Note: the PDK is modified. The flow below ran on ASAP7 with modified .lib files, in which the cells' delays, pin capacitances and power were randomly rescaled. The results are therefore not those of the original ASAP7. The other PDK files (.lef, .gds, wire RC) are unchanged.

File: src/rtl/led_pwm_fader.sv
// Two-channel LED fader: each on/off request becomes a linear brightness ramp,
// and the current brightness drives a free-running PWM output pin.
module led_pwm_fader #(
    parameter int PWM_BITS = 8,
    parameter int RAMP_DIV = 97656
) (
    input  logic                clk,
    input  logic                rst,
    input  logic                led1_req,
    input  logic                led2_req,
    input  logic                hold,
    output logic                pwm1,
    output logic                pwm2,
    output logic [PWM_BITS-1:0] level1,
    output logic [PWM_BITS-1:0] level2,
    output logic [1:0]          state1,
    output logic [1:0]          state2,
    output logic                busy
);

    localparam int PSC_W = (RAMP_DIV > 1) ? $clog2(RAMP_DIV) : 1;
    localparam logic [PSC_W-1:0]    PSC_LAST = PSC_W'(RAMP_DIV - 1);
    localparam logic [PWM_BITS-1:0] MAX_LVL  = '1;

    typedef enum logic [1:0] {
        S_OFF  = 2'd0,
        S_RISE = 2'd1,
        S_ON   = 2'd2,
        S_FALL = 2'd3
    } state_t;

    logic [PWM_BITS-1:0] pwm_cnt_q;
    logic [PSC_W-1:0]    presc_q;
    logic [PSC_W-1:0]    presc_d;
    logic                tick;
    logic                busy_q;
    logic                busy_d;

    logic [1:0]          req_w;
    logic [PWM_BITS-1:0] level_w [2];
    logic [1:0]          state_w [2];
    logic [1:0]          pwm_w;
    logic [1:0]          ramp_w;

    assign req_w = {led2_req, led1_req};

    // hold freezes only the ramp timebase; the PWM counter never stops
    always_comb begin
        tick    = !hold && (presc_q == PSC_LAST);
        presc_d = presc_q;
        if (tick) begin
            presc_d = '0;
        end else if (!hold) begin
            presc_d = presc_q + 1'b1;
        end
    end

    always_ff @(posedge clk or posedge rst) begin
        if (rst) begin
            pwm_cnt_q <= '0;
            presc_q   <= '0;
            busy_q    <= 1'b0;
        end else begin
            pwm_cnt_q <= pwm_cnt_q + 1'b1;
            presc_q   <= presc_d;
            busy_q    <= busy_d;
        end
    end

    assign busy_d = |ramp_w;

    generate
        for (genvar gi = 0; gi < 2; gi++) begin : g_chan
            state_t              state_q;
            state_t              state_d;
            logic [PWM_BITS-1:0] level_q;
            logic [PWM_BITS-1:0] level_d;
            logic                pwm_q;
            logic                pwm_d;

            always_ff @(posedge clk or posedge rst) begin
                if (rst) begin
                    state_q <= S_OFF;
                    level_q <= '0;
                    pwm_q   <= 1'b0;
                end else begin
                    state_q <= state_d;
                    level_q <= level_d;
                    pwm_q   <= pwm_d;
                end
            end

            // State is derived from the request and the level after this
            // step, so a reversal mid-ramp just changes direction in place.
            always_comb begin
                level_d = level_q;
                if (tick) begin
                    if (req_w[gi] && (level_q != MAX_LVL)) begin
                        level_d = level_q + 1'b1;
                    end else if (!req_w[gi] && (level_q != '0)) begin
                        level_d = level_q - 1'b1;
                    end
                end
                if (req_w[gi]) begin
                    state_d = (level_d == MAX_LVL) ? S_ON : S_RISE;
                end else begin
                    state_d = (level_d == '0) ? S_OFF : S_FALL;
                end
            end

            // Full brightness is forced high so the pin never dips at wrap.
            always_comb begin
                pwm_d      = (level_q == MAX_LVL) || (pwm_cnt_q < level_q);
                ramp_w[gi] = (state_d == S_RISE) || (state_d == S_FALL);
            end

            assign level_w[gi] = level_q;
            assign state_w[gi] = state_q;
            assign pwm_w[gi]   = pwm_q;
        end
    endgenerate

    assign pwm1   = pwm_w[0];
    assign pwm2   = pwm_w[1];
    assign level1 = level_w[0];
    assign level2 = level_w[1];
    assign state1 = state_w[0];
    assign state2 = state_w[1];
    assign busy   = busy_q;

endmodule

File: config.mk
export PLATFORM = asap7
export DESIGN_NAME = led_pwm_fader
export DESIGN_NICKNAME = d
export VERILOG_FILES = /design/src/rtl/led_pwm_fader.sv
export SDC_FILE = /design/constraint.sdc
export NUM_CORES = 1
export LEC_CHECK = 0
export BC_NLDM_LIB_FILES = /design/modified/asap7sc7p5t_AO_RVT_FF_nldm_211120.lib /design/modified/asap7sc7p5t_INVBUF_RVT_FF_nldm_220122.lib /design/modified/asap7sc7p5t_OA_RVT_FF_nldm_211120.lib /design/modified/asap7sc7p5t_SIMPLE_RVT_FF_nldm_211120.lib /design/modified/asap7sc7p5t_SEQ_RVT_FF_nldm_220123.lib
export BUFFER_PORTS_ARGS = -buffer_cell BUFx3_ASAP7_75t_R
export CAP_MARGIN = 20
export CORE_AREA = 1 1 11.1 11.3
export CORNER = BC
export CTS_CLUSTER_DIAMETER = 25
export DETAILED_ROUTE_END_ITERATION = 8
export DIE_AREA = 0 0 12.1 12.3
export SLEW_MARGIN = 25
export SYNTH_ARGS = -nofsm -noshare
export SYNTH_HDL_FRONTEND = slang
export SYNTH_SLANG_ARGS = --single-unit
File: constraint.sdc
# times in ps, capacitances in fF
create_clock -name clk -period 650 [get_ports clk]
set_clock_uncertainty 20 [all_clocks]
set_input_delay 32.5 -clock clk [delete_from_list [all_inputs] [get_ports clk]]
set_output_delay 32.5 -clock clk [all_outputs]
set_load 1 [all_outputs]
File: asap7_excerpts/config.mk
# Some lines of asap7/config.mk
# The design's config.mk overrides what is set with ?=.
export DONT_USE_CELLS          = *x1p*_ASAP7* *xp*_ASAP7*
export DONT_USE_CELLS          += SDF* ICG*
export MIN_ROUTING_LAYER       ?= M2
export MIN_CLK_ROUTING_LAYER   ?= M4
export MAX_ROUTING_LAYER       ?= M7
File: asap7_excerpts/tech.lef
# Some lines of asap7/lef/asap7_tech_1x_201209.lef
LAYER M2
  TYPE ROUTING ;
  DIRECTION HORIZONTAL ;
  WIDTH 0.018 ;
  PITCH 0.045 0.036 ;
END M2
LAYER M3
  TYPE ROUTING ;
  DIRECTION VERTICAL ;
  PITCH 0.036 ;
  WIDTH 0.018 ;
END M3
LAYER M4
  TYPE ROUTING ;
  DIRECTION HORIZONTAL ;
  PITCH 0.048 ;
  WIDTH 0.024 ;
END M4
LAYER M5
  TYPE ROUTING ;
  DIRECTION VERTICAL ;
  PITCH 0.048 ;
  WIDTH 0.024 ;
END M5
LAYER M6
  TYPE ROUTING ;
  DIRECTION HORIZONTAL ;
  PITCH 0.064 ;
  WIDTH 0.032 ;
END M6
LAYER M7
  TYPE ROUTING ;
  DIRECTION VERTICAL ;
  PITCH 0.064 ;
  WIDTH 0.032 ;
  TYPE ROUTING ;
  DIRECTION VERTICAL ;
END M7
# Some lines of asap7/lef/asap7sc7p5t_28_R_1x_220121a.lef
SITE asap7sc7p5t
  CLASS CORE ;
  SIZE 0.054 BY 0.270 ;
END asap7sc7p5t
File: asap7_excerpts/setRC.tcl
# Some lines of asap7/setRC.tcl
# kohm/um and fF/um, for estimates until the routed wires are extracted.
set_layer_rc -layer M2 -resistance 4.62311E-02 -capacitance 1.84542E-01
set_layer_rc -layer M3 -resistance 3.63251E-02 -capacitance 1.53955E-01
set_layer_rc -layer M4 -resistance 2.03083E-02 -capacitance 1.89434E-01
set_layer_rc -layer M5 -resistance 1.93005E-02 -capacitance 1.71593E-01
set_layer_rc -layer M6 -resistance 1.18619E-02 -capacitance 1.76146E-01
set_layer_rc -layer M7 -resistance 1.25311E-02 -capacitance 1.47030E-01
set_wire_rc -signal -resistance 3.23151E-02 -capacitance 1.73323E-01
set_wire_rc -clock -resistance 5.13971E-02 -capacitance 1.44549E-01
File: asap7_excerpts/modified/cells.lib
/* modified .lib (not the original values) */
/* An excerpt, not the whole library; the values are the modified ones that the flow read. It holds,
   for a selection of cell families, the type with the most instances after synthesis (run 1). Some
   cells of the worst setup path after layout (run 1) are included. Some of that path's arcs have
   their delay table, with only the index points near the path's slews and loads. Where several
   tables fit an arc's edges, the slowest sets its delay; tables that set no delay on this path are
   left out. The other tables are samples, cut to their first index points. All files have the units
   and conditions of the first. Everything else is left out. */
/* /design/modified/asap7sc7p5t_AO_RVT_FF_nldm_211120.lib (modified) */
library (asap7sc7p5t_AO_RVT_FF_nldm_211120) {
  delay_model : table_lookup;
  capacitive_load_unit (1,ff);
  leakage_power_unit : "1pW";
  time_unit : "1ps";
  voltage_unit : "1V";
  input_threshold_pct_fall : 50;
  input_threshold_pct_rise : 50;
  nom_voltage : 0.77;
  output_threshold_pct_fall : 50;
  output_threshold_pct_rise : 50;
  slew_lower_threshold_pct_fall : 10;
  slew_lower_threshold_pct_rise : 10;
  slew_upper_threshold_pct_fall : 90;
  slew_upper_threshold_pct_rise : 90;
  lu_table_template (delay_template_7x7_x1) {
    variable_1 : input_net_transition;
    variable_2 : total_output_net_capacitance;
  }
  cell (AO21x1_ASAP7_75t_R) {
    area : 0.08748;
    leakage_power () {
      value : 62.3315;
    }
    pin (Y) {
      direction : output;
      function : "(A1 * A2) + (B)";
    }
    pin (A1) {
      direction : input;
      capacitance : 0.440206;
    }
    pin (A2) {
      direction : input;
      capacitance : 0.450263;
    }
    pin (B) {
      direction : input;
      capacitance : 0.450469;
    }
  }
  cell (AO32x1_ASAP7_75t_R) {
    area : 0.11664;
    pin (Y) {
      direction : output;
      function : "(A1 * A2 * A3) + (B1 * B2)";
      timing () {
        related_pin : "B1";
        timing_sense : positive_unate;
        timing_type : combinational;
        when : "(A1 * A2 * !A3 * B2)";
        cell_fall (delay_template_7x7_x1) {
          index_1 ("20, 40");
          index_2 ("0.72, 1.44");
          values ( \
            "34.0155, 37.3848", \
            "41.7677, 45.134" \
          );
        }
      }
    }
    pin (A1) {
      direction : input;
      capacitance : 0.394712;
    }
    pin (A2) {
      direction : input;
      capacitance : 0.333513;
    }
    pin (A3) {
      direction : input;
      capacitance : 0.367388;
    }
    pin (B1) {
      direction : input;
      capacitance : 0.344995;
    }
    pin (B2) {
      direction : input;
      capacitance : 0.314593;
    }
  }
}
/* /design/modified/asap7sc7p5t_INVBUF_RVT_FF_nldm_220122.lib (modified) */
library (asap7sc7p5t_INVBUF_RVT_FF_nldm_211120) {
  lu_table_template (delay_template_7x7_x1) {
    variable_1 : input_net_transition;
    variable_2 : total_output_net_capacitance;
  }
  power_lut_template (power_template_7x7_x1) {
    variable_1 : input_transition_time;
    variable_2 : total_output_net_capacitance;
  }
  cell (BUFx2_ASAP7_75t_R) {
    area : 0.0729;
    leakage_power () {
      value : 46.0987;
    }
    pin (Y) {
      direction : output;
      function : "A";
      timing () {
        related_pin : "A";
        timing_sense : positive_unate;
        timing_type : combinational;
        cell_rise (delay_template_7x7_x1) {
          index_1 ("5, 10, 20");
          index_2 ("1.44, 2.88");
          values ( \
            "13.8596, 16.3575", \
            "15.525, 18.0165", \
            "18.4763, 20.9522" \
          );
        }
      }
    }
    pin (A) {
      direction : input;
      capacitance : 0.577042;
    }
  }
  cell (INVx1_ASAP7_75t_R) {
    area : 0.04374;
    leakage_power () {
      value : 32.6162;
    }
    pin (Y) {
      direction : output;
      function : "!A";
      internal_power () {
        related_pin : "A";
        rise_power (power_template_7x7_x1) {
          index_1 ("5, 10");
          index_2 ("0.72, 1.44, 2.88");
          values ( \
            "0.106158, 0.109332, 0.111938", \
            "0.102211, 0.104122, 0.106056" \
          );
        }
      }
    }
    pin (A) {
      direction : input;
      capacitance : 0.574321;
    }
  }
  cell (INVx2_ASAP7_75t_R) {
    area : 0.05832;
    pin (Y) {
      direction : output;
      function : "!A";
      timing () {
        related_pin : "A";
        timing_sense : negative_unate;
        timing_type : combinational;
        cell_rise (delay_template_7x7_x1) {
          index_1 ("10, 20, 40");
          index_2 ("1.44, 2.88, 5.76");
          values ( \
            "8.97675, 12.1969, 17.6325", \
            "11.8103, 16.1059, 22.6496", \
            "15.6985, 21.3801, 30.2589" \
          );
        }
      }
    }
    pin (A) {
      direction : input;
      capacitance : 1.10918;
    }
  }
}
/* /design/modified/asap7sc7p5t_OA_RVT_FF_nldm_211120.lib (modified) */
library (asap7sc7p5t_OA_RVT_FF_nldm_211120) {
  lu_table_template (delay_template_7x7_x1) {
    variable_1 : input_net_transition;
    variable_2 : total_output_net_capacitance;
  }
  cell (OAI21x1_ASAP7_75t_R) {
    area : 0.11664;
    leakage_power () {
      value : 49.4503;
    }
    pin (Y) {
      direction : output;
      function : "(!A1 * !A2) + (!B)";
      timing () {
        related_pin : "A1";
        timing_sense : negative_unate;
        timing_type : combinational;
        cell_rise (delay_template_7x7_x1) {
          index_1 ("5, 10");
          index_2 ("0.72, 1.44");
          values ( \
            "7.31914, 9.15844", \
            "8.76434, 10.5748" \
          );
        }
      }
    }
    pin (A1) {
      direction : input;
      capacitance : 0.879839;
    }
    pin (A2) {
      direction : input;
      capacitance : 0.766033;
    }
    pin (B) {
      direction : input;
      capacitance : 0.979012;
    }
  }
}
/* /design/modified/asap7sc7p5t_SIMPLE_RVT_FF_nldm_211120.lib (modified) */
library (asap7sc7p5t_SIMPLE_RVT_FF_nldm_250407) {
  lu_table_template (delay_template_7x7) {
    variable_1 : input_net_transition;
    variable_2 : total_output_net_capacitance;
  }
  power_lut_template (power_template_7x7) {
    variable_1 : input_transition_time;
    variable_2 : total_output_net_capacitance;
  }
  cell (AND2x2_ASAP7_75t_R) {
    area : 0.08748;
    cell_leakage_power : 82.2506;
    leakage_power () {
      value : 82.2506;
    }
    pin (Y) {
      direction : output;
      function : "(A * B)";
    }
    pin (A) {
      direction : input;
      capacitance : 0.452422;
    }
    pin (B) {
      direction : input;
      capacitance : 0.461609;
    }
  }
  cell (AND4x1_ASAP7_75t_R) {
    area : 0.10206;
    pin (Y) {
      direction : output;
      function : "(A * B * C * D)";
      timing () {
        related_pin : "C";
        timing_sense : positive_unate;
        timing_type : combinational;
        cell_rise (delay_template_7x7) {
          index_1 ("5, 10, 20");
          index_2 ("1.44, 2.88");
          values ( \
            "23.6315, 28.3781", \
            "24.3706, 29.1075", \
            "25.7713, 30.5046" \
          );
        }
      }
    }
    pin (A) {
      direction : input;
      capacitance : 0.526072;
    }
    pin (B) {
      direction : input;
      capacitance : 0.491087;
    }
    pin (C) {
      direction : input;
      capacitance : 0.489689;
    }
    pin (D) {
      direction : input;
      capacitance : 0.504045;
    }
  }
  cell (MAJx2_ASAP7_75t_R) {
    area : 0.13122;
    cell_leakage_power : 101.935;
    leakage_power () {
      value : 101.935;
    }
    pin (Y) {
      direction : output;
      function : "(A * B) + (A * C) + (B * C)";
      timing () {
        related_pin : "A";
        timing_sense : positive_unate;
        timing_type : combinational;
        cell_rise (delay_template_7x7) {
          index_1 ("5, 10");
          index_2 ("1.44, 2.88");
          values ( \
            "15.7411, 18.1764", \
            "17.1091, 19.5407" \
          );
        }
      }
    }
    pin (A) {
      direction : input;
      capacitance : 0.462062;
    }
    pin (B) {
      direction : input;
      capacitance : 0.87549;
    }
    pin (C) {
      direction : input;
      capacitance : 0.753942;
    }
  }
  cell (NAND2x1_ASAP7_75t_R) {
    area : 0.08748;
    cell_leakage_power : 40.1625;
    leakage_power () {
      value : 40.1625;
    }
    pin (Y) {
      direction : output;
      function : "(!A) + (!B)";
      timing () {
        related_pin : "B";
        timing_sense : negative_unate;
        timing_type : combinational;
        cell_rise (delay_template_7x7) {
          index_1 ("5, 10, 20, 40");
          index_2 ("0.72, 1.44");
          values ( \
            "5.54435, 7.39776", \
            "6.94544, 8.82559", \
            "8.94112, 11.4276", \
            "11.8634, 15.1211" \
          );
        }
      }
    }
    pin (A) {
      direction : input;
      capacitance : 0.949502;
    }
    pin (B) {
      direction : input;
      capacitance : 0.950884;
    }
  }
  cell (NOR2x1_ASAP7_75t_R) {
    area : 0.08748;
    cell_leakage_power : 27.9825;
    leakage_power () {
      value : 27.9825;
    }
    pin (Y) {
      direction : output;
      function : "(!A * !B)";
      timing () {
        related_pin : "A";
        timing_sense : negative_unate;
        timing_type : combinational;
        cell_rise (delay_template_7x7) {
          index_1 ("5, 10, 20");
          index_2 ("0.72, 1.44");
          values ( \
            "5.76612, 7.3715", \
            "6.80184, 8.45846", \
            "8.13618, 10.1113" \
          );
        }
      }
    }
    pin (A) {
      direction : input;
      capacitance : 0.751714;
    }
    pin (B) {
      direction : input;
      capacitance : 0.761891;
    }
  }
  cell (OR3x1_ASAP7_75t_R) {
    area : 0.08748;
    cell_leakage_power : 51.6928;
    leakage_power () {
      value : 51.6928;
    }
    pin (Y) {
      direction : output;
      function : "(A) + (B) + (C)";
    }
    pin (A) {
      direction : input;
      capacitance : 0.444513;
    }
    pin (B) {
      direction : input;
      capacitance : 0.416967;
    }
    pin (C) {
      direction : input;
      capacitance : 0.439462;
    }
  }
  cell (OR5x1_ASAP7_75t_R) {
    area : 0.11664;
    pin (Y) {
      direction : output;
      function : "(A) + (B) + (C) + (D) + (E)";
      timing () {
        related_pin : "D";
        timing_sense : positive_unate;
        timing_type : combinational;
        cell_fall (delay_template_7x7) {
          index_1 ("20, 40, 80");
          index_2 ("0.72, 1.44, 2.88, 5.76");
          values ( \
            "34.2741, 37.5142, 42.7579, 51.4332", \
            "37.1199, 40.3894, 45.6621, 54.3454", \
            "41.0126, 44.3834, 49.8518, 58.762" \
          );
        }
      }
    }
    pin (A) {
      direction : input;
      capacitance : 0.385791;
    }
    pin (B) {
      direction : input;
      capacitance : 0.355285;
    }
    pin (C) {
      direction : input;
      capacitance : 0.353922;
    }
    pin (D) {
      direction : input;
      capacitance : 0.354198;
    }
    pin (E) {
      direction : input;
      capacitance : 0.381921;
    }
  }
  cell (TIEHIx1_ASAP7_75t_R) {
    area : 0.04374;
    cell_leakage_power : 0.847549;
    leakage_power () {
      value : 0.847549;
    }
    pin (H) {
      direction : output;
      function : "1";
    }
  }
  cell (XNOR2x2_ASAP7_75t_R) {
    area : 0.16038;
    cell_leakage_power : 142.016;
    leakage_power () {
      value : 142.016;
    }
    pin (Y) {
      direction : output;
      function : "(A * B) + (!A * !B)";
      timing () {
        related_pin : "B";
        timing_sense : negative_unate;
        timing_type : combinational;
        when : "!A";
        cell_fall (delay_template_7x7) {
          index_1 ("10, 20");
          index_2 ("1.44, 2.88, 5.76");
          values ( \
            "22.1537, 24.3807, 28.0361", \
            "23.7965, 26.0247, 29.6883" \
          );
        }
      }
      internal_power () {
        related_pin : "B";
        rise_power (power_template_7x7) {
          index_1 ("5, 10, 20");
          index_2 ("1.44, 2.88, 5.76");
          values ( \
            "1.29407, 1.31449, 1.33183", \
            "1.28171, 1.30091, 1.3193", \
            "1.27422, 1.2938, 1.31236" \
          );
        }
      }
    }
    pin (A) {
      direction : input;
      capacitance : 1.01731;
    }
    pin (B) {
      direction : input;
      capacitance : 0.95348;
    }
  }
}
/* /design/modified/asap7sc7p5t_SEQ_RVT_FF_nldm_220123.lib (modified) */
library (asap7sc7p5t_SEQ_RVT_FF_nldm_220123) {
  lu_table_template (delay_template_7x7) {
    variable_1 : input_net_transition;
    variable_2 : total_output_net_capacitance;
  }
  power_lut_template (passive_power_template_7x1) {
    variable_1 : input_transition_time;
  }
  cell (DFFASRHQNx1_ASAP7_75t_R) {
    area : 0.37908;
    leakage_power () {
      value : 152.537;
    }
    pin (QN) {
      direction : output;
      function : "IQN";
      timing () {
        related_pin : "CLK";
        timing_sense : non_unate;
        timing_type : rising_edge;
        cell_fall (delay_template_7x7) {
          index_1 ("20, 40");
          index_2 ("5.76, 11.52, 23.04");
          values ( \
            "69.8395, 87.7019, 119.561", \
            "74.6067, 92.48, 124.378" \
          );
        }
      }
    }
    pin (CLK) {
      direction : input;
      capacitance : 0.412585;
      internal_power () {
        when : "(!D * !RESETN * !SETN * !QN)";
        rise_power (passive_power_template_7x1) {
          index_1 ("5, 10");
          values ( \
            "0.224115, 0.220872" \
          );
        }
      }
    }
    pin (D) {
      direction : input;
      capacitance : 0.511212;
    }
    pin (RESETN) {
      direction : input;
      capacitance : 0.658385;
    }
    pin (SETN) {
      direction : input;
      capacitance : 0.954857;
    }
    ff (IQN,IQNN) {
      clear : "!SETN";
      clocked_on : "CLK";
      next_state : "!D";
      preset : "!RESETN";
    }
  }
}
The following results are with the modified .lib, not the original.
* The excerpt's cells in the synthesized netlist (run 1)
** Instances and area
- INVx1 :: count 53, area of all instances 2.318 um^2
- DFFASRHQNx1 :: count 48, area of all instances 18.196 um^2
- AO21x1 :: count 20, area of all instances 1.750 um^2
- XNOR2x2 :: count 18, area of all instances 2.887 um^2
- AND2x2 :: count 18, area of all instances 1.575 um^2
- NAND2x1 :: count 16, area of all instances 1.400 um^2
- OR3x1 :: count 14, area of all instances 1.225 um^2
- AND4x1 :: count 12, area of all instances 1.225 um^2
- OAI21x1 :: count 10, area of all instances 1.166 um^2
- NOR2x1 :: count 9, area of all instances 0.787 um^2
- OR5x1 :: count 7, area of all instances 0.816 um^2
- BUFx2 :: count 6, area of all instances 0.437 um^2
- MAJx2 :: count 5, area of all instances 0.656 um^2
- INVx2 :: count 5, area of all instances 0.292 um^2
- AO32x1 :: count 3, area of all instances 0.350 um^2
- TIEHIx1 :: count 1, area of all instances 0.044 um^2
- types not in the excerpt (21) :: count 84, area of all instances 9.783 um^2
- all cells :: count 329, area of all instances 44.906 um^2

* Slew, load and delay along the final worst setup path (run 1)
Loads are pin plus wire capacitance. Wire resistance can move a delay away from a plain table lookup.
** Start of the path
- Path kind :: register to register
- Clock arrival at the launching flip-flop :: 43.4 ps
** Arc by arc
- DFFASRHQNx1 :: pins CLK->QN, edges rise->fall, wire delay to the input 0.0 ps, input slew 28.9 ps, load capacitance 7.55 fF, arc delay 77.2 ps, arrival at the output 120.6 ps
- OR5x1 :: pins D->Y, edges fall->fall, wire delay to the input 0.8 ps, input slew 58.6 ps, load capacitance 2.42 fF, arc delay 45.8 ps, arrival at the output 167.3 ps
- OR4x1 :: pins D->Y, edges fall->fall, wire delay to the input 0.1 ps, input slew 21.9 ps, load capacitance 3.27 fF, arc delay 37.3 ps, arrival at the output 204.7 ps
- AO32x1 :: pins B1->Y, edges fall->fall, wire delay to the input 0.1 ps, input slew 24.6 ps, load capacitance 1.15 fF, arc delay 37.7 ps, arrival at the output 242.6 ps
- NAND2x1 :: pins B->Y, edges fall->rise, wire delay to the input 0.1 ps, input slew 15.3 ps, load capacitance 1.15 fF, arc delay 9.3 ps, arrival at the output 252.0 ps
- XNOR2x2 :: pins B->Y, edges rise->fall, wire delay to the input 0.1 ps, input slew 19.4 ps, load capacitance 2.29 fF, arc delay 24.9 ps, arrival at the output 277.1 ps
- INVx2 :: pins A->Y, edges fall->rise, wire delay to the input 0.2 ps, input slew 10.1 ps, load capacitance 1.18 fF, arc delay 8.4 ps, arrival at the output 285.7 ps
- AND4x1 :: pins C->Y, edges rise->rise, wire delay to the input 0.1 ps, input slew 9.1 ps, load capacitance 2.26 fF, arc delay 26.8 ps, arrival at the output 312.5 ps
- AOI22x1 :: pins A2->Y, edges rise->fall, wire delay to the input 0.5 ps, input slew 19.5 ps, load capacitance 1.93 fF, arc delay 17.2 ps, arrival at the output 330.2 ps
- AO21x2 :: pins B->Y, edges fall->fall, wire delay to the input 0.5 ps, input slew 23.8 ps, load capacitance 0.55 fF, arc delay 28.4 ps, arrival at the output 359.1 ps
** End of the path
- Arrival time :: 359.1 ps
- Data required time :: 671.6 ps
- Path slack :: 312.5 ps

The following results are with the modified .lib, not the original.
==> metrics.md, run 1 <==
| Metric | Value |
|---|---|
| Post-layout net count | `around 410` |
| Area growth syn-to-layout | `15.2%` |
| Post-cts gate resize count | `0` |
| Global-route wire length before repair | `1.41 mm` |
| Total number of placement rows | `37` |
| Final RePlAce weighted congestion | `about 0.51` |
| Proportion of synthesized flip-flops having asynchronous set or reset | `1.00` |
| Avg Vias per Cell | `roughly 6.8` |
| Fraction of layout cells with a size suffix above 1 | `0.278` |
| Count of pins on the block boundary | `28` |
| Vias post-DR | `3,254` |
| CTS tree | `done` |
| Drt initial violations | `81` |
| Pin count of the biggest net entering global routing | `between 40 and 50` |
| Filler cell count in the final layout | `around 530` |
| Smallest setup slack after layout | `roughly 310 ps` |
| Cells along the critical path | `OR5x1 -> OR4x1 -> AO32x1 -> NAND2x1 -> XNOR2x2 -> INVx2 -> AND4x1 -> AOI22x1 -> AO21x2` |
| Worst reg2reg setup slack | `about 310 ps` |
| Slew of the pin with the lowest slew margin | `around 100 ps` |
| Mapped Avg Cell Area | `0.136 sq um` |
| Number of detailed-route iterations in the first pass | `3` |
| Minimum period implied by the final worst setup slack | `~340 ps` |
| Number of max-slew violations in the final report | `0` |
| End of the worst register-to-register path | `busy` |
| Buffers from clock root to sink, at most | `2` |
| R2R cell count | `9` |
| Worst hold path depth | `4` |
| Final hold violations | `0` |
| Kind of start point of the critical path | `flip-flop` |
| Critical path buffers and inverters | `1` |
| Vert. Die Dim | `approximately 12 um` |
| Count of nets left with antenna violations after detail routing | `0` |
| Detail Placement HPWL | `about 650 um` |
| WP data required | `between 600 and 700 ps` |
| Highest net fanout along the worst path | `10` |
| Remaining Overflow, GRT | `0` |
| CTS Sinks | `48` |
| Ratio of final minimum period to clock period | `0.519` |
| Launching element of the worst setup path | `level1[3]` |
| Clock tree root driver cell | `BUFx2_ASAP7_75t_R` |
| Clock transition at the registers of the reported paths | `29 ps` |
| Remaining design rule violation count | `0` |
| Run status | `finished, final reports clean` |
| Setup repair after global routing missed its margin | `no` |
| Largest delay contributor family on the critical path | `simple AND/OR/NAND/NOR gates` |
| Initial cell density of the core | `0.448` |
| Chip width | `~12 um` |
| Mapped Area | `approximately 45 sq um` |
| Number of buffers added on ports | `27` |
| Final count of negative-setup-slack endpoints | `0` |
| Placeable core area | `100 sq um` |
| Clock Latency Late Sink | `43 ps` |
| Flop and latch count out of synthesis | `48` |
| Instance count on the critical path | `9` |
| Number of warnings issued by yosys | `1` |
| Classification of the worst setup path | `flip-flop to flip-flop` |
| Peak ir drop on the vdd network | `between 0.0008 and 0.0009 V` |
| Worst rel slew slack | `0.686` |
| Number of buffers added by the clock tree synthesis step | `5` |
| Max stage delay cell, worst path | `DFFASRHQNx1_ASAP7_75t_R` |
| DIE AREA | `between 100 and 150 sq um` |
| Vias in the first global route | `~3k` |
| Main synth FF type | `DFFASRHQNx1_ASAP7_75t_R` |
| Antenna cells | `0` |
| Worst setup slack after placement | `~320 ps` |
| Slowest Stage Delay on Critical Path | `77 ps` |
| Source of the worst register-to-register timing path | `level1[3]` |
| PwrDens | `approximately 3300 nW/um^2` |
| Data arrival time at the worst-slack endpoint | `~360 ps` |
| Maximum level of the CTS H-tree | `2` |
| Total Neg Setup Slack | `0 ps` |
| Type of the worst min-delay path | `primary input to flip-flop` |
| Static leakage | `approximately 22 nW` |
| Aggregate global-route resource usage | `0.0722` |
| Number of library cell types mapped by synthesis | `37` |
| Maximum capacitance violations | `0` |
| Post-DR wirelength/cell | `~1.8 um` |
| Nature of the critical path endpoint | `flip-flop` |
| Share of synthesized area occupied by flip-flops and latches | `0.405` |
| Routed WL | `864 um` |
| Synthesized instance count | `approximately 330` |
| Critical path capture point | `busy` |
| FMAX | `between 2 and 3 GHz` |
## state kept, by name, summed over array words and instances (netlist names)
| signal | flops |
|---|---|
| presc_q | 17 |
| busy | 1 |
| state1 | 2 |
| pwm1 | 1 |
| level1 | 8 |
| state2 | 2 |
| level2 | 8 |
| pwm2 | 1 |
| pwm_cnt_q | 8 |
## timing repair
item,4_1_cts,5_1_grt
hold buffers,6,0
hold endpoints to repair,50,0
setup buffers,0,0
## cell families after synthesis
kind of cell | count (synthesis) | share of synthesized area
adders and majority gates | 5 | 0.0146
DFF | 48 | 0.405
AOI/OAI and AO/OA | 67 | 0.168
other | 1 | 0.000974
and+or+nand+nor | 116 | 0.251
buffers and inverters | 69 | 0.0789
xor gates and xnor gates | 23 | 0.0821
## worst reg2reg max path, stage delays in order, from the launching register on
cell	delay, ps
DFFASRHQNx1_ASAP7_75t_R	77
OR5x1_ASAP7_75t_R	47
OR4x1_ASAP7_75t_R	37
AO32x1_ASAP7_75t_R	38
NAND2x1_ASAP7_75t_R	9
XNOR2x2_ASAP7_75t_R	25
INVx2_ASAP7_75t_R	9
AND4x1_ASAP7_75t_R	27
AOI22x1_ASAP7_75t_R	18
AO21x2_ASAP7_75t_R	29
## per-layer routing
| layer | vias to the layer above | share of wire | track usage | wire length (um) |
|---|---|---|---|---|
| M1 | 1237 | - | - | - |
| M2 | 1840 | 0.42 | 0.173 | 360 |
| M3 | 159 | 0.49 | 0.145 | 424 |
| M4 | 18 | 0.072 | 0.0186 | 62 |
| M5 | 0 | 0.020 | 0.0154 | 17 |
| M6 | 0 | 0 | 0 | 0 |
| M7 | - | 0 | 0 | 0 |
## cells in the mapped netlist (all sizes together), types with 6 or more instances
library cell | number | area share
OA21 | 7 | 0.016
AND5 | 6 | 0.019
XNOR2 | 18 | 0.064
INV | 59 | 0.060
OR3 | 14 | 0.027
OR4 | 10 | 0.023
DFFASRHQN | 48 | 0.41
OR5 | 7 | 0.018
AND3 | 16 | 0.031
NOR2 | 9 | 0.018
AND4 | 12 | 0.027
AO22 | 6 | 0.018
OAI21 | 10 | 0.026
AND2 | 18 | 0.035
AO21 | 23 | 0.046
BUF | 10 | 0.019
NAND2 | 16 | 0.031
## worst min-delay path by stage
| stage | startpoint | endpoint | slack (ps) |
|---|---|---|---|
| 3_3_place_gp | led2_req | state2[1] | 24 |
| 2_1_floorplan | led2_req | state2[1] | 6 |
| 3_5_place_dp | led2_req | state2[1] | 24 |
| 4_1_cts | led2_req | state2[1] | 0.2 |
| 5_1_grt | led2_req | state2[1] | 0.03 |
| 6_report | led2_req | state2[1] | 1 |
## cells in the final DEF (no fill, tap or decap), types with 5 or more instances in the layout
cell / count
AO21x1_ASAP7_75t_R: 20
OR3x1_ASAP7_75t_R: 14
OA21x2_ASAP7_75t_R: 7
XOR2x2_ASAP7_75t_R: 5
NAND2x1_ASAP7_75t_R: 16
AOI21x1_ASAP7_75t_R: 5
OAI21x1_ASAP7_75t_R: 10
BUFx2_ASAP7_75t_R: 11
OR5x1_ASAP7_75t_R: 7
INVx2_ASAP7_75t_R: 5
NOR2x1_ASAP7_75t_R: 9
AND4x1_ASAP7_75t_R: 12
OR4x1_ASAP7_75t_R: 10
AO22x1_ASAP7_75t_R: 6
INVx1_ASAP7_75t_R: 54
AND2x2_ASAP7_75t_R: 18
OR2x2_ASAP7_75t_R: 5
BUFx3_ASAP7_75t_R: 28
XNOR2x2_ASAP7_75t_R: 18
TIEHIx1_ASAP7_75t_R: 48
DFFASRHQNx1_ASAP7_75t_R: 48
AND5x1_ASAP7_75t_R: 5
AND3x1_ASAP7_75t_R: 15
MAJx2_ASAP7_75t_R: 5
## area by class of cell
cell class              count  area [sq um]  area share
flip-flops and latches     48          18.2       0.352
repair buffers             34          2.89      0.0558
clock inverters             1        0.0437    0.000846
well taps                  74          2.16      0.0417
multi-input cells         211          23.1       0.447
tie cells                  48          2.10      0.0406
inverters                  59          2.70      0.0522
clock buffers               6         0.510     0.00987
## per-stage QoR
step | total power, W | std cells | util | hold slack (ps) | area [sq um]
floorplan | 0.000120 | 376 | - | 5.95 | 47.0
global route | 0.000177 | 481 | 0.515 | 0.0264 | 51.7
detailed placement | 0.000126 | 468 | 0.506 | 23.7 | 50.7
CTS | 0.000171 | 481 | 0.515 | 0.174 | 51.7
finish | 0.000169 | 481 | 0.515 | 1.17 | 51.7
global placement | 0.000126 | 468 | 0.506 | 24.3 | 50.7
## power breakdown
group | leakage, nW | total [W] | internal (W) | switching [W]
clock network | 0.201 | 0.0000437 | 0.0000137 | 0.0000301
logic | 17.3 | 0.0000429 | 0.0000227 | 0.0000202
registers | 4.50 | 0.0000826 | 0.0000704 | 0.0000122
No activity file was read; power rests on OpenSTA's default activity.
==> inputs of run 2 (changes only) <==
PLACE_DENSITY = 0.66   (was default)
clock period = 310 ps   (was 650 ps; I/O delays follow)
The following results are with the modified .lib, not the original.
==> metrics.md, run 2 (synthesized netlist as in run 1, its figures left out) <==
| Metric | Value |
|---|---|
| Setup repair after global routing missed its margin | `no` |
| Maximum capacitance violations | `0 (unchanged)` |
| Peak ir drop on the vdd network | `0.00258 V (+200%)` |
| Avg Vias per Cell | `6.64 (-1.8%)` |
| Vert. Die Dim | `12.3 um (unchanged)` |
| Cell with the most instances on the worst path | `AO21x2_ASAP7_75t_R` |
| Initial cell density of the core | `0.448 (unchanged)` |
| Pin count of the biggest net entering global routing | `49 (unchanged)` |
| Global-route wire length before repair | `1.43 mm (+1.1%)` |
| Aggregate global-route resource usage | `0.0727 (+0.000509)` |
| Worst setup slack after placement | `1.88 ps (-315 ps)` |
| Final count of negative-setup-slack endpoints | `0 (unchanged)` |
| Total number of placement rows | `37 (unchanged)` |
| Chip width | `12.1 um (unchanged)` |
| Most frequent cells in the layout | `53 x BUFx3_ASAP7_75t_R, 52 x INVx1_ASAP7_75t_R, 48 x DFFASRHQNx1_ASAP7_75t_R, 48 x TIEHIx1_ASAP7_75t_R, 20 x AO21x1_ASAP7_75t_R` |
| Nature of the critical path endpoint | `flip-flop` |
| Clock transition at the registers of the reported paths | `32 ps (+3 ps)` |
| Maximum level of the CTS H-tree | `2 (unchanged)` |
| PwrDens | `7110 nW/um^2 (+120%)` |
| Count of pins on the block boundary | `28 (unchanged)` |
| DIE AREA | `149 sq um (unchanged)` |
| Number of flip-flops under the largest register name | `17 (unchanged)` |
| Worst rel slew slack | `0.671 (-0.0155)` |
| Register bank with the most flops | `presc_q` |
| Footprint of the multi-input gates | `23.1 sq um (about the same)` |
| Vias post-DR | `3,414 (+4.9%)` |
| Number of buffers added by the clock tree synthesis step | `5 (unchanged)` |
| Buffers from clock root to sink, at most | `2 (unchanged)` |
| Remaining Overflow, GRT | `0 (unchanged)` |
| Drt initial violations | `124 (+53%)` |
| Number of buffers added on ports | `27 (unchanged)` |
| End of the worst register-to-register path | `busy` |
| Antenna cells | `0 (unchanged)` |
| CTS Sinks | `48 (unchanged)` |
| R2R cell count | `9 (unchanged)` |
| Post-layout net count | `444 (+7.8%)` |
| Failing checks | `hold timing` |
| Slew of the pin with the lowest slew margin | `105 ps (+4.96 ps)` |
| Data arrival time at the worst-slack endpoint | `326 ps (-33 ps)` |
| Detail Placement HPWL | `672 um (+3.8%)` |
| WP data required | `331 ps (-340 ps)` |
| Filler cell count in the final layout | `532 (unchanged)` |
| Run status | `finished with violations` |
| Most common cell after layout, fill and taps aside | `BUFx3_ASAP7_75t_R` |
| Clock tree root driver cell | `BUFx2_ASAP7_75t_R` |
| Number of detailed-route iterations in the first pass | `4 (+1)` |
| Final hold violations | `1 (+1)` |
| Kind of start point of the critical path | `flip-flop` |
| Placeable core area | `100 sq um (unchanged)` |
| Slowest Stage Delay on Critical Path | `58 ps (-20 ps)` |
| Clock Latency Late Sink | `44 ps (about the same)` |
| Number of max-slew violations in the final report | `0 (unchanged)` |
| Area taken by flip-flops and latches | `18.2 sq um (unchanged)` |
| Cells along the critical path | `OR5x1 -> OR4x1 -> AND3x2 -> AO21x1 -> AO21x2 -> INVx4 -> AND5x2 -> AOI22x1 -> AO21x2` |
| Layout Utilization | `0.546 (+0.0302)` |
| CTS tree | `done` |
| Source of the worst register-to-register timing path | `level1[2]` |
| Routed WL | `889 um (+2.9%)` |
| Static leakage | `23.9 nW (+8.7%)` |
| Smallest setup slack after layout | `5.43 ps (-307 ps)` |
| Count of nets left with antenna violations after detail routing | `0 (unchanged)` |
| Minimum period implied by the final worst setup slack | `305 ps (-32.9 ps)` |
| Vias in the first global route | `3,071 (+4.7%)` |
| Type of the worst min-delay path | `primary input to async pin` |
| Max stage delay cell, worst path | `DFFASRHQNx1_ASAP7_75t_R` |
| Fraction of layout cells with a size suffix above 1 | `0.339 (+0.0610)` |
| Highest net fanout along the worst path | `6 (-4)` |
| Hold slack final | `-0.629 ps (-1.80 ps)` |
| Remaining design rule violation count | `0 (unchanged)` |
| FMAX | `3.28 GHz (+11%)` |
| Classification of the worst setup path | `flip-flop to flip-flop` |
| Final RePlAce weighted congestion | `0.555 (+9.5%)` |
| Post-DR wirelength/cell | `1.73 um (-3.7%)` |
| Ratio of final minimum period to clock period | `0.982 (+0.463)` |
| Total Neg Setup Slack | `0 ps (unchanged)` |
| Worst reg2reg setup slack | `5 ps (-307 ps)` |
| Area growth syn-to-layout | `21.9%` |
## run 2: cell types whose count changed in the layout (fill, tap and decap cells not counted), moves of 2 or more
cell,delta
BUFx3_ASAP7_75t_R,+25
INVx1_ASAP7_75t_R,-2
BUFx2_ASAP7_75t_R,+6
BUFx8_ASAP7_75t_R,+2
## run 2: per-stage QoR
stage | total power [W] | instances | cell area, sq um | hold slack, ps
after floorplan | 0.000251 | 376 | 47.0 | -11.1
after global placement | 0.000276 | 490 | 52.7 | 7.14
after detailed placement | 0.000277 | 490 | 52.7 | 7.45
after CTS | 0.000392 | 510 | 54.4 | 1.37
after global routing | 0.000407 | 514 | 54.7 | 0.0438
final | 0.000389 | 514 | 54.7 | -0.629
## run 2: worst max-delay path, delay by kind of cell (launching register included)
family / cells / cell delay (ps)
buf+inv: 1 / 9
simple gates: 4 / 121
flops: 1 / 58
compound gates: 4 / 93
## run 2: timing repair
item | CTS | global route
hold endpoints to repair | 57 | 0
resized for setup | 0 | 2
setup buffers | 0 | 4
setup endpoints to repair | 0 | 1
hold buffers | 12 | 0
## run 2: worst max-delay path by stage
stage | from | to | slack [ps] | depth (start not counted)
6_report | level1[2] | busy | 5 | 9
5_1_grt | presc_q[6] | state2[1] | 0.4 | 9
4_1_cts | level1[0] | busy | 0.8 | 9
3_5_place_dp | level1[0] | busy | 2 | 9
3_3_place_gp | level1[0] | busy | 4 | 9
2_1_floorplan | presc_q[0] | busy | 7 | 10
## run 2: area by class of cell
class                      count  area share
tap                           74      0.0394
timing repair buffer          66       0.103
tie                           48      0.0383
sequential                    48       0.332
multi-input combinational    211       0.423
inverter                      59      0.0495
clock inverter                 1     0.00133
clock buffer                   7      0.0130
## run 2: routing by layer
layer,wire (um),GRT usage
M4,63,0.0162
M7,0,0
M3,443,0.150
M6,0,0
M2,361,0.169
M5,20,0.0187
## run 2: report_power, final
group	switching, W	internal, W	total, W
sequential	0.0000199	0.000148	0.000168
clock	0.0000648	0.0000445	0.000109
combinational	0.0000517	0.0000606	0.000112
total	0.000136	0.000253	0.000389
==> inputs of run 3 (changes only) <==
--- a/config.mk
+++ b/config.mk
@@ -10,3 +10,3 @@
 export CAP_MARGIN = 20
-export CORE_AREA = 1 1 11.1 11.3
+export CORE_AREA = 1 1 13.4 13.6
 export CORNER = BC
@@ -14,5 +14,4 @@
 export DETAILED_ROUTE_END_ITERATION = 8
-export DIE_AREA = 0 0 12.1 12.3
-export PLACE_DENSITY = 0.66
-export SLEW_MARGIN = 25
+export DIE_AREA = 0 0 14.4 14.6
+export SLEW_MARGIN = 10
 export SYNTH_ARGS = -nofsm -noshare
--- a/constraint.sdc
+++ b/constraint.sdc
@@ -5,2 +5,2 @@
 set_output_delay 15.5 -clock clk [all_outputs]
-set_load 1 [all_outputs]
+set_load 10 [all_outputs]
The following results are with the modified .lib, not the original.
==> metrics.md, run 3 (synthesized netlist as in run 1, its figures left out) <==
| Metric | Value |
|---|---|
| WL M2 | `379 um (+5.0%)` |
| Kind of start point of the critical path | `flip-flop` |
| CTS Sinks | `48 (unchanged)` |
| Vias post-DR | `3,458 (+1.3%)` |
| DIE AREA | `210 sq um (+41%)` |
| Number of max-slew violations in the final report | `0 (unchanged)` |
| End of the worst register-to-register path | `busy` |
| Count of pins on the block boundary | `28 (unchanged)` |
| Area taken by flip-flops and latches | `18.2 sq um (unchanged)` |
| Count of nets left with antenna violations after detail routing | `0 (unchanged)` |
| Register bank with the most flops | `presc_q` |
| Final non-filler cell total | `541 (+5.3%)` |
| Hold slack final | `2.40 ps (+3.03 ps)` |
| Pin count of the biggest net entering global routing | `49 (unchanged)` |
| Worst rel slew slack | `0.676 (+0.00539)` |
| Aggregate global-route resource usage | `0.0580 (-0.0147)` |
| Setup repair after global routing missed its margin | `yes` |
| Slowest Stage Delay on Critical Path | `59 ps (about the same)` |
| Clock transition at the registers of the reported paths | `20 ps (-11 ps)` |
| Remaining Overflow, GRT | `0 (unchanged)` |
| Nature of the critical path endpoint | `flip-flop` |
| Detail Placement HPWL | `748 um (+11%)` |
| Classification of the worst setup path | `flip-flop to flip-flop` |
| Most common cell after layout, fill and taps aside | `BUFx3_ASAP7_75t_R` |
| Remaining design rule violation count | `0 (unchanged)` |
| Number of buffers added by the clock tree synthesis step | `5 (unchanged)` |
| Peak ir drop on the vdd network | `0.00232 V (-9.8%)` |
| Vias in the first global route | `3,179 (+3.5%)` |
| Routed WL | `981 um (+10%)` |
| Source of the worst register-to-register timing path | `level1[0]` |
| Total placed cells including tap cells | `514 (+4.9%)` |
| Fraction of layout cells with a size suffix above 1 | `0.352 (+0.0133)` |
| Filler cell count in the final layout | `764 (+44%)` |
| Total length of routed M4 wires | `76 um (+21%)` |
| WP data required | `335 ps (+3 ps)` |
| Critical path buffers and inverters | `1 (unchanged)` |
| Type of the worst min-delay path | `primary input to async pin` |
| Maximum capacitance violations | `0 (unchanged)` |
| Chip width | `14.4 um (+19%)` |
| Antenna cells | `0 (unchanged)` |
| Data arrival time at the worst-slack endpoint | `330 ps (+4 ps)` |
| Ratio of final minimum period to clock period | `0.986 (+0.00316)` |
| Number of buffers added on ports | `27 (unchanged)` |
| Clock Latency Late Sink | `48 ps (+3 ps)` |
| R2R cell count | `9 (unchanged)` |
| Drt initial violations | `47 (-62%)` |
| Layout Utilization | `0.366 (-0.180)` |
| Finished layout cell area | `56.2 sq um (+2.6%)` |
| Maximum level of the CTS H-tree | `2 (unchanged)` |
| Placed Area | `53.7 sq um (+1.9%)` |
| Vert. Die Dim | `14.6 um (+19%)` |
| Max stage delay cell, worst path | `DFFASRHQNx1_ASAP7_75t_R` |
| Footprint of the multi-input gates | `23.1 sq um (unchanged)` |
| Final hold violations | `0 (-1)` |
| Avg Vias per Cell | `6.39 (-3.8%)` |
| CTS tree | `done` |
| Total number of placement rows | `46 (+24%)` |
| Largest delay contributor family on the critical path | `simple AND/OR/NAND/NOR gates` |
| Initial cell density of the core | `0.292 (-0.155)` |
| FMAX | `3.27 GHz (-0.32%)` |
| Clock tree root driver cell | `BUFx4_ASAP7_75t_R` |
| Most frequent cells in the layout | `62 x BUFx3_ASAP7_75t_R, 52 x INVx1_ASAP7_75t_R, 48 x DFFASRHQNx1_ASAP7_75t_R, 48 x TIEHIx1_ASAP7_75t_R, 20 x AO21x1_ASAP7_75t_R` |
| Buffers from clock root to sink, at most | `2 (unchanged)` |
| Cells along the critical path | `OR5x1 -> OR4x1 -> AO32x1 -> NAND2x1 -> XNOR2x2 -> INVx2 -> AND4x1 -> AOI22x1 -> AO21x2` |
| Number of detailed-route iterations in the first pass | `4 (unchanged)` |
| M3 routed WL | `502 um (+13%)` |
| Final count of negative-setup-slack endpoints | `0 (unchanged)` |
| Post-layout net count | `453 (+2.0%)` |
| Static leakage | `24.4 nW (+1.9%)` |
| Final RePlAce weighted congestion | `0.558 (+0.43%)` |
| Global-route wire length before repair | `1.55 mm (+8.8%)` |
| Slew of the pin with the lowest slew margin | `104 ps (-1.72 ps)` |
| Post-DR wirelength/cell | `1.81 um (+4.8%)` |
| Run status | `finished, final reports clean` |
| Worst reg2reg setup slack | `4 ps (about the same)` |
| Placeable core area | `154 sq um (+53%)` |
| Area growth syn-to-layout | `25.1%` |
| PwrDens | `7540 nW/um^2 (+6.1%)` |
| Highest net fanout along the worst path | `6 (unchanged)` |
| Minimum period implied by the final worst setup slack | `306 ps (+0.979 ps)` |
| Number of flip-flops under the largest register name | `17 (unchanged)` |
-- run 3: cell count changes in the layout (fill, tap and decap cells not counted), sizes merged --
cell / delta
INV: +1
BUF: +8
-- run 3: power by group --
| part | total [W] | switching [W] | internal, W |
|---|---|---|---|
| sequential | 0.000167 | 0.0000197 | 0.000148 |
| clock | 0.000132 | 0.0000726 | 0.0000594 |
| combinational | 0.000124 | 0.0000596 | 0.0000648 |
| total | 0.000424 | 0.000152 | 0.000272 |
-- run 3: worst max path at each step --
stage / from / slack, ps / cells after the start / end
floorplan: presc_q[0] / 7 / 10 / busy
global placement: level1[0] / 3 / 9 / busy
detailed placement: level1[0] / 4 / 9 / busy
CTS: level1[0] / 0.5 / 9 / busy
global route: level1[0] / -2 / 9 / busy
finish: level1[0] / 4 / 9 / busy
-- run 3: repair_timing --
item,in CTS,in global routing
endpoints found under the hold margin,59,0
endpoints found under the setup margin,0,2
setup buffers,0,6
resized for setup,0,1
hold buffers,13,0
-- run 3: per-stage QoR --
| step | TNS [ps] | power [W] | setup slack (ps) |
|---|---|---|---|
| after floorplan | 0 | 0.000257 | 7.30 |
| after global placement | 0 | 0.000286 | 2.72 |
| after detailed placement | 0 | 0.000288 | 3.80 |
| after CTS | 0 | 0.000426 | 0.527 |
| after global routing | -2.49 | 0.000444 | -2.49 |
| final | 0 | 0.000424 | 4.45 |
-- run 3: worst reg2reg max path, delay by kind of cell (launching register included) --
family / cells / stage delay, ps
and+or+nand+nor: 4 / 110
xor gates and xnor gates: 1 / 24
buffers and inverters: 1 / 9
AOI/OAI and AO/OA: 3 / 82
DFF: 1 / 59
-- run 3: layer usage --
metal	track usage	up-vias
M1	-	1320
M2	0.124	1921
M3	0.123	187
M4	0.0191	28
M5	0.0140	2
M6	0	0
M7	0	-
-- run 3: final cells by class --
type,count,share of cell area
Clock buffer,6,0.0148
Clock inverter,2,0.00234
Inverter,59,0.0485
Multi-Input combinational cell,211,0.412
Sequential cell,48,0.324
Tap cell,92,0.0478
Tie cell,48,0.0374
Timing Repair Buffer,75,0.113
